Note: the PDK is modified. The flow below ran on IHP SG13G2 with a modified .lib file, in which the cells' delays, pin capacitances and power were randomly rescaled. The results are therefore not those of the original IHP SG13G2. The other PDK files (.lef, .gds, wire RC) are unchanged.

===== config.mk =====
export PLATFORM = ihp-sg13g2
export DESIGN_NAME = neuron_mac_flat
export DESIGN_NICKNAME = d
export VERILOG_FILES = /design/src/rtl/neuron_mac_if.sv /design/src/rtl/neuron_mac.sv /design/src/flat_wrapper.sv
export SDC_FILE = /design/constraint.sdc
export NUM_CORES = 1
export LEC_CHECK = 0
export ABC_CLOCK_PERIOD_IN_PS = 9500
export BUFFER_PORTS_ARGS = -buffer_cell sg13g2_buf_2
export CAP_MARGIN = 10
export CELL_PAD_IN_SITES_DETAIL_PLACEMENT = 1
export CELL_PAD_IN_SITES_GLOBAL_PLACEMENT = 1
export CORE_MARGIN = 20
export CORE_UTILIZATION = 50
export DETAILED_ROUTE_END_ITERATION = 8
export GPL_TIMING_DRIVEN = 0
export LIB_FILES = /design/modified/sg13g2_stdcell_typ_1p20V_25C.lib
export PLACE_DENSITY = 0.91
export SLEW_MARGIN = 40
export SYNTH_ARGS = -nofsm -noshare
export SYNTH_HDL_FRONTEND = slang
export SYNTH_SLANG_ARGS = --single-unit

===== constraint.sdc =====
create_clock -name clk -period 9.5 [get_ports clk]
set_clock_uncertainty 0.15 [all_clocks]
set_input_delay 1.9 -clock clk [delete_from_list [all_inputs] [get_ports clk]]
set_output_delay 1.9 -clock clk [all_outputs]
set_load 0.03 [all_outputs]

===== src/rtl/neuron_mac_if.sv =====
// Operand-buffer <-> neuron handshake bundle: operand/weight fetch, launch and result.
interface neuron_mac_if;
    logic               ready;
    logic signed [15:0] x;
    logic signed [15:0] w;
    logic signed [15:0] bias;
    logic        [1:0]  sel;
    logic               neuron_done;
    logic signed [15:0] y;
    logic               busy;

    modport master (
        output ready, x, w, bias,
        input  sel, neuron_done, y, busy
    );

    modport slave (
        input  ready, x, w, bias,
        output sel, neuron_done, y, busy
    );
endinterface


===== src/rtl/neuron_mac.sv =====
// Single-neuron Q8.8 multiply-accumulate: bias + sum of three x*w, saturated to 16 bits.
// Optional ReLU on the result is enabled by defining NEURON_RELU_EN.
module neuron_mac #(
    parameter int FRAC_BITS = 8,
    parameter int ACC_W     = 34
) (
    input  logic         clk,
    input  logic         reset,
    neuron_mac_if.slave  bus
);

    localparam logic [2:0] ST_IDLE = 3'd0;
    localparam logic [2:0] ST_MAC1 = 3'd1;
    localparam logic [2:0] ST_MAC2 = 3'd2;
    localparam logic [2:0] ST_MAC3 = 3'd3;
    localparam logic [2:0] ST_OUT  = 3'd4;

    localparam logic signed [ACC_W-1:0] SAT_MAX = ACC_W'(32767);
    localparam logic signed [ACC_W-1:0] SAT_MIN = ACC_W'(-32768);

    logic [2:0]               state_q, state_d;
    logic signed [ACC_W-1:0]  acc_q, acc_d;
    logic signed [15:0]       y_q, y_d;
    logic [1:0]               sel_q, sel_d;
    logic                     busy_q, busy_d;
    logic                     done_q, done_d;

    logic signed [31:0]       prod;
    logic signed [ACC_W-1:0]  prod_ext;
    logic signed [ACC_W-1:0]  bias_ext;
    logic signed [ACC_W-1:0]  sum;
    logic signed [ACC_W-1:0]  shifted;
    logic signed [15:0]       sat;
    logic signed [15:0]       y_res;

    always_comb begin
        prod     = 32'(bus.x) * 32'(bus.w);
        prod_ext = {{(ACC_W-32){prod[31]}}, prod};
        bias_ext = {{(ACC_W-16){bus.bias[15]}}, bus.bias};
        sum      = acc_q + prod_ext;
        shifted  = sum >>> FRAC_BITS;

        if (shifted > SAT_MAX) begin
            sat = 16'sh7FFF;
        end else if (shifted < SAT_MIN) begin
            sat = 16'sh8000;
        end else begin
            sat = shifted[15:0];
        end

`ifdef NEURON_RELU_EN
        y_res = sat[15] ? 16'sh0000 : sat;
`else
        y_res = sat;
`endif
    end

    always_comb begin
        state_d = state_q;
        acc_d   = acc_q;
        y_d     = y_q;

        case (state_q)
            ST_IDLE: begin
                if (bus.ready) begin
                    state_d = ST_MAC1;
                    acc_d   = bias_ext <<< FRAC_BITS;
                end
            end
            ST_MAC1: begin
                acc_d   = sum;
                state_d = ST_MAC2;
            end
            ST_MAC2: begin
                acc_d   = sum;
                state_d = ST_MAC3;
            end
            ST_MAC3: begin
                acc_d   = sum;
                y_d     = y_res;
                state_d = ST_OUT;
            end
            ST_OUT:  state_d = ST_IDLE;
            default: state_d = ST_IDLE;
        endcase

        // Outputs are registered, so decode them from the state being entered.
        case (state_d)
            ST_MAC1: sel_d = 2'd1;
            ST_MAC2: sel_d = 2'd2;
            ST_MAC3: sel_d = 2'd3;
            default: sel_d = 2'd0;
        endcase
        busy_d = (state_d != ST_IDLE);
        done_d = (state_d == ST_OUT);
    end

    always_ff @(posedge clk or posedge reset) begin
        if (reset) begin
            state_q <= ST_IDLE;
            acc_q   <= '0;
            y_q     <= '0;
            sel_q   <= 2'd0;
            busy_q  <= 1'b0;
            done_q  <= 1'b0;
        end else begin
            state_q <= state_d;
            acc_q   <= acc_d;
            y_q     <= y_d;
            sel_q   <= sel_d;
            busy_q  <= busy_d;
            done_q  <= done_d;
        end
    end

    assign bus.sel         = sel_q;
    assign bus.busy        = busy_q;
    assign bus.neuron_done = done_q;
    assign bus.y           = y_q;

endmodule

===== src/flat_wrapper.sv =====
// flat-port wrapper written by rule: the top's interface ports become plain ports
module neuron_mac_flat 
#(
    parameter int FRAC_BITS = 8,
    parameter int ACC_W     = 34
)
  (clk, reset, bus_ready, bus_x, bus_w, bus_bias, bus_sel, bus_neuron_done, bus_y, bus_busy);
  neuron_mac_if bus_i ();
  input  logic clk;
  input  logic reset;
  input wire logic [$bits(bus_i.ready)-1:0] bus_ready;
  input wire logic [$bits(bus_i.x)-1:0] bus_x;
  input wire logic [$bits(bus_i.w)-1:0] bus_w;
  input wire logic [$bits(bus_i.bias)-1:0] bus_bias;
  output wire logic [$bits(bus_i.sel)-1:0] bus_sel;
  output wire logic [$bits(bus_i.neuron_done)-1:0] bus_neuron_done;
  output wire logic [$bits(bus_i.y)-1:0] bus_y;
  output wire logic [$bits(bus_i.busy)-1:0] bus_busy;
  assign bus_i.ready = bus_ready;
  assign bus_i.x = bus_x;
  assign bus_i.w = bus_w;
  assign bus_i.bias = bus_bias;
  assign bus_sel = bus_i.sel;
  assign bus_neuron_done = bus_i.neuron_done;
  assign bus_y = bus_i.y;
  assign bus_busy = bus_i.busy;
  neuron_mac #(.FRAC_BITS(FRAC_BITS), .ACC_W(ACC_W)) u_core (.clk(clk), .reset(reset), .bus(bus_i));
endmodule

===== ihp-sg13g2_excerpts/config.mk =====
# Some lines of ihp-sg13g2/config.mk
# The design's config.mk overrides what is set with ?=.
export DONT_USE_CELLS += \
sg13g2_lgcp_1 \
sg13g2_sighold \
sg13g2_slgcp_1 \
sg13g2_dfrbp_2
export CORE_MARGIN ?= 17.5
export PLACE_DENSITY ?= 0.65
export MIN_ROUTING_LAYER    ?= Metal2
export MAX_ROUTING_LAYER    ?= Metal5

===== ihp-sg13g2_excerpts/tech.lef =====
# Some lines of ihp-sg13g2/lef/sg13g2_tech.lef
LAYER Metal2
  TYPE ROUTING ;
  DIRECTION VERTICAL ;
  PITCH 0.48 ;
  WIDTH 0.20 ;
END Metal2
LAYER Metal3
  TYPE ROUTING ;
  DIRECTION HORIZONTAL ;
  PITCH 0.42 ;
  WIDTH 0.20 ;
END Metal3
LAYER Metal4
  TYPE ROUTING ;
  DIRECTION VERTICAL ;
  PITCH 0.48 ;
  WIDTH 0.20 ;
END Metal4
LAYER Metal5
  TYPE ROUTING ;
  DIRECTION HORIZONTAL ;
  PITCH 0.42 ;
  WIDTH 0.20 ;
END Metal5
# Some lines of ihp-sg13g2/lef/sg13g2_stdcell.lef
SITE CoreSite
  CLASS CORE ;
  SIZE 0.48 BY 3.78 ;
END CoreSite

===== ihp-sg13g2_excerpts/setRC.tcl =====
# Some lines of ihp-sg13g2/setRC.tcl
# kohm/um and pF/um, for estimates until the routed wires are extracted.
set_layer_rc -layer Metal2 -resistance 2.53519E-03 -capacitance 1.69121E-04
set_layer_rc -layer Metal3 -resistance 1.54329E-03 -capacitance 1.82832E-04
set_layer_rc -layer Metal4 -resistance 6.31424E-04 -capacitance 1.66454E-04
set_layer_rc -layer Metal5 -resistance 6.84051E-04 -capacitance 8.57431E-05
set_wire_rc -signal -resistance 2.07259E-03 -capacitance 1.73072E-04
set_wire_rc -clock -resistance 2.48603E-03 -capacitance 1.44812E-04

===== ihp-sg13g2_excerpts/modified/cells.lib =====
/* modified .lib (not the original values) */
/* An excerpt, not the whole library; the values are the modified ones that the flow read. It holds,
   for a selection of cell families, the type with the most total area after synthesis. It also
   covers part of the worst setup path after synthesis. Some of that path's arcs have their delay
   table, with only the index points near the path's slews and loads. Where several tables fit an
   arc's edges, the slowest sets its delay; tables that set no delay on this path are left out. The
   other tables are samples, cut to their first index points. Everything else is left out. */
/* /design/modified/sg13g2_stdcell_typ_1p20V_25C.lib (modified) */
library (sg13g2_stdcell_typ_1p20V_25C) {
  delay_model : table_lookup;
  capacitive_load_unit (1,pf);
  leakage_power_unit : "1pW";
  time_unit : "1ns";
  voltage_unit : "1V";
  input_threshold_pct_fall : 50;
  input_threshold_pct_rise : 50;
  nom_voltage : 1.2;
  output_threshold_pct_fall : 50;
  output_threshold_pct_rise : 50;
  slew_lower_threshold_pct_fall : 20;
  slew_lower_threshold_pct_rise : 20;
  slew_upper_threshold_pct_fall : 80;
  slew_upper_threshold_pct_rise : 80;
  power_lut_template (POWER_7x7ds1) {
    variable_1 : input_transition_time;
    variable_2 : total_output_net_capacitance;
  }
  lu_table_template (TIMING_DELAY_7x7ds1) {
    variable_1 : input_net_transition;
    variable_2 : total_output_net_capacitance;
  }
  cell (sg13g2_a21oi_1) {
    area : 9.072;
    cell_leakage_power : 174.005;
    pin (Y) {
      direction : "output";
      function : "!((A1*A2)+B1)";
      max_capacitance : 0.3;
    }
    pin (A1) {
      direction : "input";
      capacitance : 0.0037674;
      rise_capacitance : 0.0037324;
      fall_capacitance : 0.0038024;
    }
    pin (A2) {
      direction : "input";
      capacitance : 0.00381186;
      rise_capacitance : 0.00386977;
      fall_capacitance : 0.00375395;
    }
    pin (B1) {
      direction : "input";
      capacitance : 0.00359786;
      rise_capacitance : 0.003686;
      fall_capacitance : 0.00350974;
    }
  }
  cell (sg13g2_a22oi_1) {
    area : 10.8486;
    pin (Y) {
      direction : "output";
      function : "!((A1*A2)+(B1*B2))";
      max_capacitance : 0.3;
      timing () {
        related_pin : "A1";
        timing_sense : negative_unate;
        timing_type : combinational;
        when : "(A2 * B1)";
        cell_fall (TIMING_DELAY_7x7ds1) {
          index_1 ("0.0966, 0.174, 0.3294");
          index_2 ("0.001, 0.0234");
          values ( \
            "0.120216, 0.2871", \
            "0.152417, 0.346208", \
            "0.197759, 0.440531" \
          );
        }
      }
    }
    pin (A1) {
      direction : "input";
      capacitance : 0.00387951;
      rise_capacitance : 0.00385071;
      fall_capacitance : 0.00390831;
    }
    pin (A2) {
      direction : "input";
      capacitance : 0.00386961;
      rise_capacitance : 0.00393383;
      fall_capacitance : 0.00380541;
    }
    pin (B1) {
      direction : "input";
      capacitance : 0.00379734;
      rise_capacitance : 0.00396881;
      fall_capacitance : 0.00362587;
    }
    pin (B2) {
      direction : "input";
      capacitance : 0.00376924;
      rise_capacitance : 0.00384849;
      fall_capacitance : 0.00369;
    }
  }
  cell (sg13g2_and2_1) {
    area : 9.072;
    cell_leakage_power : 202.287;
    pin (X) {
      direction : "output";
      function : "(A*B)";
      max_capacitance : 0.3;
    }
    pin (A) {
      direction : "input";
      capacitance : 0.00322905;
      rise_capacitance : 0.00323135;
      fall_capacitance : 0.00322674;
    }
    pin (B) {
      direction : "input";
      capacitance : 0.00322087;
      rise_capacitance : 0.00328866;
      fall_capacitance : 0.00315308;
    }
  }
  cell (sg13g2_and4_1) {
    area : 14.5152;
    pin (X) {
      direction : "output";
      function : "(A*B*C*D)";
      max_capacitance : 0.3;
      timing () {
        related_pin : "D";
        timing_sense : positive_unate;
        timing_type : combinational;
        cell_rise (TIMING_DELAY_7x7ds1) {
          index_1 ("0.0966, 0.174");
          index_2 ("0.001, 0.0234, 0.039");
          values ( \
            "0.191086, 0.285967, 0.337723", \
            "0.214488, 0.310561, 0.362305" \
          );
        }
      }
    }
    pin (A) {
      direction : "input";
      capacitance : 0.00300961;
      rise_capacitance : 0.00299263;
      fall_capacitance : 0.00302659;
    }
    pin (B) {
      direction : "input";
      capacitance : 0.00316965;
      rise_capacitance : 0.00321343;
      fall_capacitance : 0.00312586;
    }
    pin (C) {
      direction : "input";
      capacitance : 0.00316381;
      rise_capacitance : 0.00321941;
      fall_capacitance : 0.00310821;
    }
    pin (D) {
      direction : "input";
      capacitance : 0.00317392;
      rise_capacitance : 0.00324151;
      fall_capacitance : 0.00310632;
    }
  }
  cell (sg13g2_buf_1) {
    area : 7.2576;
    cell_leakage_power : 127.968;
    pin (X) {
      direction : "output";
      function : "A";
      max_capacitance : 0.3;
    }
    pin (A) {
      direction : "input";
      capacitance : 0.00230866;
      rise_capacitance : 0.00233858;
      fall_capacitance : 0.00227873;
    }
  }
  cell (sg13g2_buf_2) {
    area : 9.072;
    pin (X) {
      direction : "output";
      function : "A";
      max_capacitance : 0.6;
      timing () {
        related_pin : "A";
        timing_sense : positive_unate;
        timing_type : combinational;
        cell_rise (TIMING_DELAY_7x7ds1) {
          index_1 ("0.0186, 0.0966, 0.174");
          index_2 ("0.001, 0.0468");
          values ( \
            "0.0846631, 0.190565", \
            "0.141198, 0.248732", \
            "0.177777, 0.287548" \
          );
        }
      }
    }
    pin (A) {
      direction : "input";
      capacitance : 0.00267165;
      rise_capacitance : 0.00271626;
      fall_capacitance : 0.00262703;
    }
  }
  cell (sg13g2_dfrbpq_1) {
    area : 48.9888;
    cell_leakage_power : 765.774;
    pin (Q) {
      direction : "output";
      function : "IQ";
      max_capacitance : 0.3;
      timing () {
        related_pin : "CLK";
        timing_sense : non_unate;
        timing_type : rising_edge;
        cell_rise (TIMING_DELAY_7x7ds1) {
          index_1 ("0.0186, 0.0966, 0.174");
          index_2 ("0.001, 0.0234");
          values ( \
            "0.135991, 0.192754", \
            "0.168678, 0.225941", \
            "0.19101, 0.248168" \
          );
        }
      }
    }
    pin (CLK) {
      direction : "input";
      capacitance : 0.00365598;
      rise_capacitance : 0.00391954;
      fall_capacitance : 0.00334848;
    }
    pin (D) {
      direction : "input";
      capacitance : 0.0018739;
      rise_capacitance : 0.00186058;
      fall_capacitance : 0.00188723;
    }
    pin (RESET_B) {
      direction : "input";
      capacitance : 0.00671439;
      rise_capacitance : 0.0067275;
      fall_capacitance : 0.00670346;
    }
    ff (IQ,IQN) {
      clear : "RESET_B'";
      clocked_on : "CLK";
      next_state : "D";
    }
  }
  cell (sg13g2_inv_1) {
    area : 5.4432;
    cell_leakage_power : 60.4831;
    pin (Y) {
      direction : "output";
      function : "!(A)";
      max_capacitance : 0.3;
      timing () {
        related_pin : "A";
        timing_sense : negative_unate;
        timing_type : combinational;
        cell_rise (TIMING_DELAY_7x7ds1) {
          index_1 ("0.0186, 0.0966, 0.174");
          index_2 ("0.001, 0.0234");
          values ( \
            "0.0306414, 0.126496", \
            "0.0593518, 0.189795", \
            "0.0736944, 0.239935" \
          );
        }
      }
    }
    pin (A) {
      direction : "input";
      capacitance : 0.00278143;
      rise_capacitance : 0.00283162;
      fall_capacitance : 0.00273124;
    }
  }
  cell (sg13g2_mux2_1) {
    area : 18.144;
    cell_leakage_power : 184.754;
    pin (X) {
      direction : "output";
      function : "(!S*A0)+(S*A1)";
      max_capacitance : 0.3;
      timing () {
        related_pin : "A0";
        timing_sense : positive_unate;
        timing_type : combinational;
        cell_rise (TIMING_DELAY_7x7ds1) {
          index_1 ("0.0186, 0.0966");
          index_2 ("0.001, 0.0234, 0.039");
          values ( \
            "0.0847611, 0.160528, 0.208152", \
            "0.122863, 0.198986, 0.246714" \
          );
        }
      }
    }
    pin (A0) {
      direction : "input";
      capacitance : 0.00336447;
      rise_capacitance : 0.00341584;
      fall_capacitance : 0.00331308;
    }
    pin (A1) {
      direction : "input";
      capacitance : 0.00349038;
      rise_capacitance : 0.00354155;
      fall_capacitance : 0.00343921;
    }
    pin (S) {
      direction : "input";
      capacitance : 0.00611088;
      rise_capacitance : 0.00616687;
      fall_capacitance : 0.00605488;
    }
  }
  cell (sg13g2_nand2_1) {
    area : 7.2576;
    cell_leakage_power : 109.682;
    pin (Y) {
      direction : "output";
      function : "!(A*B)";
      max_capacitance : 0.3;
      timing () {
        related_pin : "A";
        timing_sense : negative_unate;
        timing_type : combinational;
        cell_fall (TIMING_DELAY_7x7ds1) {
          index_1 ("0.0186, 0.0966, 0.174, 0.3294");
          index_2 ("0.001, 0.0234, 0.039");
          values ( \
            "0.0340687, 0.14028, 0.212308", \
            "0.0598123, 0.187127, 0.2601", \
            "0.0743232, 0.227354, 0.305315", \
            "0.0941674, 0.290585, 0.382044" \
          );
        }
      }
      internal_power () {
        related_pin : "B";
        rise_power (POWER_7x7ds1) {
          index_1 ("0.0186, 0.0966, 0.174");
          index_2 ("0.001, 0.0234");
          values ( \
            "0.00132352, 0.00142363", \
            "0.00122002, 0.00133127", \
            "0.00129895, 0.00128942" \
          );
        }
      }
    }
    pin (A) {
      direction : "input";
      capacitance : 0.00386715;
      rise_capacitance : 0.00392304;
      fall_capacitance : 0.00381125;
    }
    pin (B) {
      direction : "input";
      capacitance : 0.00399068;
      rise_capacitance : 0.00414868;
      fall_capacitance : 0.00383267;
    }
  }
  cell (sg13g2_nor2_1) {
    area : 7.2576;
    cell_leakage_power : 105.313;
    pin (Y) {
      direction : "output";
      function : "!(A+B)";
      max_capacitance : 0.3;
    }
    pin (A) {
      direction : "input";
      capacitance : 0.00395288;
      rise_capacitance : 0.00391583;
      fall_capacitance : 0.00398993;
    }
    pin (B) {
      direction : "input";
      capacitance : 0.00379478;
      rise_capacitance : 0.0038906;
      fall_capacitance : 0.00369894;
    }
  }
  cell (sg13g2_nor4_2) {
    area : 21.7728;
    pin (Y) {
      direction : "output";
      function : "!(A+B+C+D)";
      max_capacitance : 0.6;
      timing () {
        related_pin : "A";
        timing_sense : negative_unate;
        timing_type : combinational;
        cell_rise (TIMING_DELAY_7x7ds1) {
          index_1 ("0.174, 0.3294");
          index_2 ("0.001, 0.0468");
          values ( \
            "0.249902, 0.703596", \
            "0.286777, 0.759538" \
          );
        }
      }
    }
    pin (A) {
      direction : "input";
      capacitance : 0.00748654;
      rise_capacitance : 0.00740006;
      fall_capacitance : 0.00757302;
    }
    pin (B) {
      direction : "input";
      capacitance : 0.00743231;
      rise_capacitance : 0.00740975;
      fall_capacitance : 0.00745485;
    }
    pin (C) {
      direction : "input";
      capacitance : 0.00737368;
      rise_capacitance : 0.0074102;
      fall_capacitance : 0.00733716;
    }
    pin (D) {
      direction : "input";
      capacitance : 0.00719416;
      rise_capacitance : 0.00743428;
      fall_capacitance : 0.00695404;
    }
  }
  cell (sg13g2_o21ai_1) {
    area : 9.072;
    cell_leakage_power : 105.111;
    pin (Y) {
      direction : "output";
      function : "!((A1+A2)*B1)";
      max_capacitance : 0.3;
      timing () {
        related_pin : "A2";
        timing_sense : negative_unate;
        timing_type : combinational;
        cell_rise (TIMING_DELAY_7x7ds1) {
          index_1 ("0.0186, 0.0966, 0.174");
          index_2 ("0.001, 0.0234");
          values ( \
            "0.0771986, 0.2856", \
            "0.116025, 0.332629", \
            "0.143275, 0.378569" \
          );
        }
      }
      internal_power () {
        related_pin : "B1";
        rise_power (POWER_7x7ds1) {
          index_1 ("0.0186, 0.0966");
          index_2 ("0.001, 0.0234, 0.039");
          values ( \
            "0.00172614, 0.00224959, 0.00224182", \
            "0.00156982, 0.00200902, 0.00204874" \
          );
        }
      }
    }
    pin (A1) {
      direction : "input";
      capacitance : 0.00360756;
      rise_capacitance : 0.00370667;
      fall_capacitance : 0.00350844;
    }
    pin (A2) {
      direction : "input";
      capacitance : 0.00357444;
      rise_capacitance : 0.00377447;
      fall_capacitance : 0.00337442;
    }
    pin (B1) {
      direction : "input";
      capacitance : 0.0034343;
      rise_capacitance : 0.00353059;
      fall_capacitance : 0.00333801;
    }
  }
  cell (sg13g2_or2_1) {
    area : 9.072;
    cell_leakage_power : 114.895;
    pin (X) {
      direction : "output";
      function : "(A+B)";
      max_capacitance : 0.3;
      timing () {
        related_pin : "A";
        timing_sense : positive_unate;
        timing_type : combinational;
        cell_rise (TIMING_DELAY_7x7ds1) {
          index_1 ("0.0186, 0.0966");
          index_2 ("0.001, 0.0234");
          values ( \
            "0.0614397, 0.133352", \
            "0.101948, 0.174431" \
          );
        }
      }
    }
    pin (A) {
      direction : "input";
      capacitance : 0.00266625;
      rise_capacitance : 0.00265604;
      fall_capacitance : 0.00267645;
    }
    pin (B) {
      direction : "input";
      capacitance : 0.00248089;
      rise_capacitance : 0.00253688;
      fall_capacitance : 0.00242489;
    }
  }
  cell (sg13g2_xnor2_1) {
    area : 14.5152;
    cell_leakage_power : 159.709;
    pin (Y) {
      direction : "output";
      function : "!(A^B)";
      max_capacitance : 0.3;
      timing () {
        related_pin : "B";
        timing_sense : positive_unate;
        timing_type : combinational;
        when : "A";
        cell_fall (TIMING_DELAY_7x7ds1) {
          index_1 ("0.0186, 0.0966, 0.174");
          index_2 ("0.001, 0.0234, 0.039");
          values ( \
            "0.0899249, 0.203987, 0.283515", \
            "0.129947, 0.247026, 0.326829", \
            "0.155935, 0.27446, 0.354235" \
          );
        }
      }
      internal_power () {
        related_pin : "B";
        rise_power (POWER_7x7ds1) {
          index_1 ("0.0186, 0.0966");
          index_2 ("0.001, 0.0234");
          values ( \
            "0.00636373, 0.00633728", \
            "0.00609398, 0.0062201" \
          );
        }
      }
    }
    pin (A) {
      direction : "input";
      capacitance : 0.00685858;
      rise_capacitance : 0.00689908;
      fall_capacitance : 0.00681809;
    }
    pin (B) {
      direction : "input";
      capacitance : 0.00620774;
      rise_capacitance : 0.00623372;
      fall_capacitance : 0.00618175;
    }
  }
}

# results with the modified .lib
Cells and area after synthesis, for the excerpt's cell types
{"cell_type": "xnor2_1", "n": 426, "area_um2": 6183.5}
{"cell_type": "nand2_1", "n": 479, "area_um2": 3476.4}
{"cell_type": "o21ai_1", "n": 368, "area_um2": 3338.5}
{"cell_type": "dfrbpq_1", "n": 54, "area_um2": 2645.4}
{"cell_type": "a21oi_1", "n": 208, "area_um2": 1887.0}
{"cell_type": "nor2_1", "n": 236, "area_um2": 1712.8}
{"cell_type": "buf_1", "n": 199, "area_um2": 1444.3}
{"cell_type": "a22oi_1", "n": 132, "area_um2": 1432.0}
{"cell_type": "and2_1", "n": 98, "area_um2": 889.1}
{"cell_type": "buf_2", "n": 79, "area_um2": 716.7}
{"cell_type": "inv_1", "n": 112, "area_um2": 609.6}
{"cell_type": "or2_1", "n": 59, "area_um2": 535.2}
{"cell_type": "mux2_1", "n": 24, "area_um2": 435.5}
{"cell_type": "and4_1", "n": 22, "area_um2": 319.3}
{"cell_type": "nor4_2", "n": 2, "area_um2": 43.5}
{"cell_type": "other types (22)", "n": 910, "area_um2": 11481.5}
{"cell_type": "all cells", "n": 3408, "area_um2": 37150.3}

Cell delays on the worst setup path before layout
No wires, ideal clock.
{"block": "synth_path_start", "path_type": "input-to-reg", "port_arrival_ns": 1.9000}
{"cell_type": "buf_4", "arc": "A to X", "edges": "rise to rise", "in_slew_ns": 0.0000, "fanout": 8, "load_cap_pF": 0.0316, "arc_delay_ns": 0.1296, "out_arrival_ns": 2.0296}
{"cell_type": "buf_4", "arc": "A to X", "edges": "rise to rise", "in_slew_ns": 0.0718, "fanout": 10, "load_cap_pF": 0.0448, "arc_delay_ns": 0.2045, "out_arrival_ns": 2.2341}
{"cell_type": "buf_8", "arc": "A to X", "edges": "rise to rise", "in_slew_ns": 0.0937, "fanout": 10, "load_cap_pF": 0.0374, "arc_delay_ns": 0.1612, "out_arrival_ns": 2.3952}
{"cell_type": "buf_2", "arc": "A to X", "edges": "rise to rise", "in_slew_ns": 0.0530, "fanout": 10, "load_cap_pF": 0.0392, "arc_delay_ns": 0.1985, "out_arrival_ns": 2.5937}
{"cell_type": "nand2_1", "arc": "A to Y", "edges": "rise to fall", "in_slew_ns": 0.1354, "fanout": 1, "load_cap_pF": 0.0062, "arc_delay_ns": 0.0995, "out_arrival_ns": 2.6932}
{"cell_type": "xnor2_1", "arc": "B to Y", "edges": "fall to fall", "in_slew_ns": 0.0757, "fanout": 1, "load_cap_pF": 0.0062, "arc_delay_ns": 0.1461, "out_arrival_ns": 2.8393}
{"cell_type": "xnor2_1", "arc": "B to Y", "edges": "fall to rise", "in_slew_ns": 0.0754, "fanout": 3, "load_cap_pF": 0.0149, "arc_delay_ns": 0.1920, "out_arrival_ns": 3.0313}
{"cell_type": "a22oi_1", "arc": "A1 to Y", "edges": "rise to fall", "in_slew_ns": 0.1991, "fanout": 2, "load_cap_pF": 0.0073, "arc_delay_ns": 0.2166, "out_arrival_ns": 3.2479}
{"cell_type": "o21ai_1", "arc": "A2 to Y", "edges": "fall to rise", "in_slew_ns": 0.1547, "fanout": 2, "load_cap_pF": 0.0068, "arc_delay_ns": 0.1968, "out_arrival_ns": 3.4447}
{"cell_type": "nor2b_1", "arc": "B_N to Y", "edges": "rise to rise", "in_slew_ns": 0.1604, "fanout": 1, "load_cap_pF": 0.0062, "arc_delay_ns": 0.2510, "out_arrival_ns": 3.6956}
{"cell_type": "xnor2_1", "arc": "B to Y", "edges": "rise to rise", "in_slew_ns": 0.1371, "fanout": 3, "load_cap_pF": 0.0140, "arc_delay_ns": 0.2143, "out_arrival_ns": 3.9099}
{"cell_type": "xor2_1", "arc": "B to X", "edges": "rise to rise", "in_slew_ns": 0.1958, "fanout": 4, "load_cap_pF": 0.0202, "arc_delay_ns": 0.3048, "out_arrival_ns": 4.2147}
{"cell_type": "(+6 left out)"}
{"cell_type": "a221oi_1", "arc": "A2 to Y", "edges": "fall to rise", "in_slew_ns": 0.1050, "fanout": 2, "load_cap_pF": 0.0067, "arc_delay_ns": 0.3203, "out_arrival_ns": 5.8815}
{"cell_type": "and3_1", "arc": "A to X", "edges": "rise to rise", "in_slew_ns": 0.2467, "fanout": 2, "load_cap_pF": 0.0078, "arc_delay_ns": 0.2101, "out_arrival_ns": 6.0916}
{"cell_type": "a22oi_1", "arc": "A2 to Y", "edges": "rise to fall", "in_slew_ns": 0.0638, "fanout": 1, "load_cap_pF": 0.0034, "arc_delay_ns": 0.1207, "out_arrival_ns": 6.2123}
{"cell_type": "o21ai_1", "arc": "A2 to Y", "edges": "fall to rise", "in_slew_ns": 0.1468, "fanout": 1, "load_cap_pF": 0.0027, "arc_delay_ns": 0.1512, "out_arrival_ns": 6.3635}
{"cell_type": "buf_2", "arc": "A to X", "edges": "rise to rise", "in_slew_ns": 0.1102, "fanout": 4, "load_cap_pF": 0.0152, "arc_delay_ns": 0.1810, "out_arrival_ns": 6.5445}
{"cell_type": "a21oi_1", "arc": "A2 to Y", "edges": "rise to fall", "in_slew_ns": 0.0690, "fanout": 3, "load_cap_pF": 0.0151, "arc_delay_ns": 0.1978, "out_arrival_ns": 6.7424}
{"cell_type": "nor4_2", "arc": "A to Y", "edges": "fall to rise", "in_slew_ns": 0.1864, "fanout": 1, "load_cap_pF": 0.0032, "arc_delay_ns": 0.2751, "out_arrival_ns": 7.0175}
{"cell_type": "and4_1", "arc": "D to X", "edges": "rise to rise", "in_slew_ns": 0.1686, "fanout": 1, "load_cap_pF": 0.0089, "arc_delay_ns": 0.2466, "out_arrival_ns": 7.2641}
{"cell_type": "buf_8", "arc": "A to X", "edges": "rise to rise", "in_slew_ns": 0.0714, "fanout": 6, "load_cap_pF": 0.0373, "arc_delay_ns": 0.1447, "out_arrival_ns": 7.4088}
{"cell_type": "buf_16", "arc": "A to X", "edges": "rise to rise", "in_slew_ns": 0.0515, "fanout": 10, "load_cap_pF": 0.0728, "arc_delay_ns": 0.1301, "out_arrival_ns": 7.5389}
{"cell_type": "nand2_1", "arc": "A to Y", "edges": "rise to fall", "in_slew_ns": 0.0502, "fanout": 1, "load_cap_pF": 0.0037, "arc_delay_ns": 0.0583, "out_arrival_ns": 7.5972}
{"cell_type": "a221oi_1", "arc": "B2 to Y", "edges": "fall to rise", "in_slew_ns": 0.0468, "fanout": 1, "load_cap_pF": 0.0019, "arc_delay_ns": 0.1983, "out_arrival_ns": 7.7955}
{"block": "synth_path_end", "t_arrival_ns": 7.7955, "t_required_ns": 9.2102, "slack_ns": 1.4147}

# results with the modified .lib
==> results.yml <==
layout:
  postLayoutCellArea_um2: 44600
  area.growth.synth_to_final_pct: 20.2
  antennaDiodeCount: 0
  finish.net_count: 4045
  layout-drive-gt1-share_pct: 13.9
  fill_cells: 5672
grt:
  groute.usage.overall_pct: 16.2
  first_global_vias: 25112
  grt_start_max_net_pins: 9
  grt_overflow_total: 0
  number_of_antenna_violations_at_the_first_check_in_global_routing: 0
  grt_first_pass_wirelength_um: 186000
drt:
  antenna_left: 0
  avgRoutedWirePerCell_um: 40.2
  vias_per_cell: 7.81
  drt_pre_antenna_iters: 5
  detail_route.iter0.violations: 3758
  route.final.wire_length_um: 161000
  drt_drc_violations_left: 0
  num_vias: 31210
critical_path:
  crit_path_max_fanout: 8
  worst-endpoint-arrival_ps: 10410
  worst_setup_path_start_kind: "primary input"
  worst_path_largest_cell_delay_ps: 530
  worstSetupEndpointType: "flop"
  cp_data_required_time_ps: 9530
  criticalPathCategory: "in -> reg"
  timing.critical_path.mode_cell: "sg13g2_buf_1"
  slowest_stage: "sg13g2_nor2b_1"
clocking:
  tritoncts_num_sinks: 54
  cts-hold-fix-buffers: 0
  cts_max_level: 3
  clk_path_buf_depth: 2
  numCtsBuffers: 9
  insertion_delay_ps: 320
  clock_tree.root_cell: "sg13g2_buf_8"
  tritoncts_clock_tree: "done"
  clk_pin_slew_worst_setup_hold_paths_ps: 50
synth:
  synth_area_leaders: "sg13g2_xnor2_1, sg13g2_nand2_1, sg13g2_o21ai_1, sg13g2_dfrbpq_1, sg13g2_xor2_1"
  synth_most_common_cell: "sg13g2_nand2_1"
  yosys.cell_types.count: 37
  post_synth.cell_area_avg_um2: 10.9
  synth_comb_area_leader: "simple AND/OR/NAND/NOR gates"
  netlist.area_leader.share_pct: 16.6
  synth_area_leader_cell: "sg13g2_xnor2_1"
  synth-compound-area-share_pct: 24.5
  mappedNetlistArea_um2: 37200
  synthTopCellsByCount: "sg13g2_nand2_1, sg13g2_xnor2_1, sg13g2_o21ai_1"
  synth_fp_nets: 3459
  synth_seq_cells: 54
  synthSimpleGateAreaFrac_pct: 31.7
  netlist_instances: 3408
  muxShareOfSynthArea_pct: 1.17
  synthXorXnorAreaFrac_pct: 23.1
  sequential_to_total_area_share_from_yosys_stat_pct: 7.12
  ys_warn_count: 1
  ys.flop_type: "sg13g2_dfrbpq_1"
floorplan:
  taps: 0
  floorplan.die.width_um: 313
  std_cell_rows: 71
  core_region_area_um2: 73000
  initial_utilization_pct: 50.9
  floorplan.die_area_um2: 97700
  floorplan.io_pins: 71
  dieHeight_um: 313
timing:
  slew_viol_final: 0
  timing.final.hold_violations: 0
  max_slew.worst_pin.slew_ps: 927
  fmax_mhz: 96.3
  final_critical_path_setup_slack_ps: -881
  finalSetupViolCount: 19
  timing.final.crit_share_pct: 109
  layout_min_cycle_time_ps: 10380
  number_of_max_fanout_violations_in_the_final_report: 0
  relSlewSlack_pct: 63.0
run:
  max_cap_violations: 0
placement:
  finalWeightedCongestion: 0.538
  placement.cell_area_um2: 38800
  portBuffers: 38
  dp_hpwl_um: 99100
outcome:
  run_status: "finished with violations"
  failed_checks: "setup timing"
min_path:
  min-delay-path-class: "reg -> reg"
## final timing paths
kind,from,to,slack (ps),cells past startpoint
worst min-delay path,u_core.bus.y[9]$_DFFE_PP0P_,u_core.bus.y[9]$_DFFE_PP0P_,200,2
worst max-delay path,bus_x[0],u_core.acc_q[30]$_DFFE_PP0P_,-880,36
max in group asynchronous,reset,u_core.acc_q[12]$_DFFE_PP0P_,6050,5
min in group asynchronous,reset,u_core.acc_q[33]$_DFFE_PP0P_,2290,4
worst max register to register,u_core.acc_q[10]$_DFFE_PP0P_,u_core.bus.y[2]$_DFFE_PP0P_,1370,35
worst min register to register,u_core.bus.y[9]$_DFFE_PP0P_,u_core.bus.y[9]$_DFFE_PP0P_,200,2
## what timing repair did
item	CTS	global route
setup buffers	107	277
pin swaps	65	253
resized for setup	146	348
setup endpoints to repair	27	23
## area by class of cell
type,count,area (um2),area share [%]
Timing Repair Buffer,590,6220,13.9
Buffer,360,4460,9.99
Clock buffer,11,241,0.541
Multi-Input combinational cell,2867,30400,68.2
Inverter,112,637,1.43
Sequential cell,54,2650,5.93
## kinds of logic (layout without fill, tap and decap cells)
| family | count (synthesis) | in the layout |
|---|---|---|
| AND/OR/NAND/NOR | 1365 | 1365 |
| AO/OA/AOI/OAI | 887 | 887 |
| XOR/XNOR | 591 | 591 |
| buffers and inverters | 487 | 1073 |
| flip-flops | 54 | 54 |
| multiplexers | 24 | 24 |
## cell usage in the layout, fill, tap and decap left out, types with 13 or more instances in the layout
master	Yosys	routed
sg13g2_inv_1	112	103
sg13g2_nor3_1	52	43
sg13g2_a221oi_1	81	81
sg13g2_nand2_2	11	22
sg13g2_nor2b_1	49	43
sg13g2_a21oi_2	6	48
sg13g2_nand3_1	97	97
sg13g2_and4_1	22	20
sg13g2_buf_4	53	70
sg13g2_nor2_2	3	25
sg13g2_o21ai_1	368	368
sg13g2_mux2_1	24	23
sg13g2_nand2b_1	78	77
sg13g2_buf_16	2	25
sg13g2_and3_1	25	25
sg13g2_a22oi_1	132	132
sg13g2_xor2_1	165	165
sg13g2_a21o_1	91	89
sg13g2_or3_1	29	29
sg13g2_xnor2_1	426	426
sg13g2_buf_8	42	132
sg13g2_buf_1	199	551
sg13g2_dfrbpq_1	54	54
sg13g2_nor3_2	4	13
sg13g2_and2_1	98	96
sg13g2_nand4_1	71	71
sg13g2_nor2_1	236	214
sg13g2_nand3b_1	19	19
sg13g2_nand2_1	479	468
sg13g2_a21oi_1	208	166
sg13g2_buf_2	79	183
sg13g2_or2_1	59	59
## per-layer routing
| layer | share of wire [%] | GRT usage, % | wire (um) | vias up |
|---|---|---|---|---|
| Metal4 | 21 | 3.18 | 34400 | 179 |
| Metal1 | - | - | - | 12725 |
| Metal2 | 43 | 40.7 | 68600 | 14755 |
| Metal3 | 35 | 23.0 | 56100 | 3551 |
| Metal5 | 1.0 | 0.140 | 1620 | - |
## flip-flops by register name (all words and copies together) (netlist names)
register	cells
u_core.bus.y	16
u_core.acc_q	34
u_core.bus.busy	1
u_core.state_q	2
u_core.bus.neuron_done	1
## critical path, delay by kind of cell
kind,cells,cell delay [ps]
AOI/OAI and AO/OA,9,2360
xor gates and xnor gates,4,1280
buffers and inverters,15,2500
and+or+nand+nor,8,2340
## through the flow
step	util, %	worst slack, ps	hold slack, ps	cells	setup TNS, ps
6_report	61.1	-881	199	3994	-12680
5_1_grt	61.1	-852	234	3994	-12740
4_1_cts	55.4	12.0	202	3743	0
3_5_place_dp	53.1	-2010	187	3625	-35040
3_3_place_gp	51.3	-93.9	185	3446	-778
2_1_floorplan	-	1410	206	3408	0
Power is left out: the tool's default activity adds up to more than one toggle a clock period on the data nets, which glitch-free logic cannot reach.
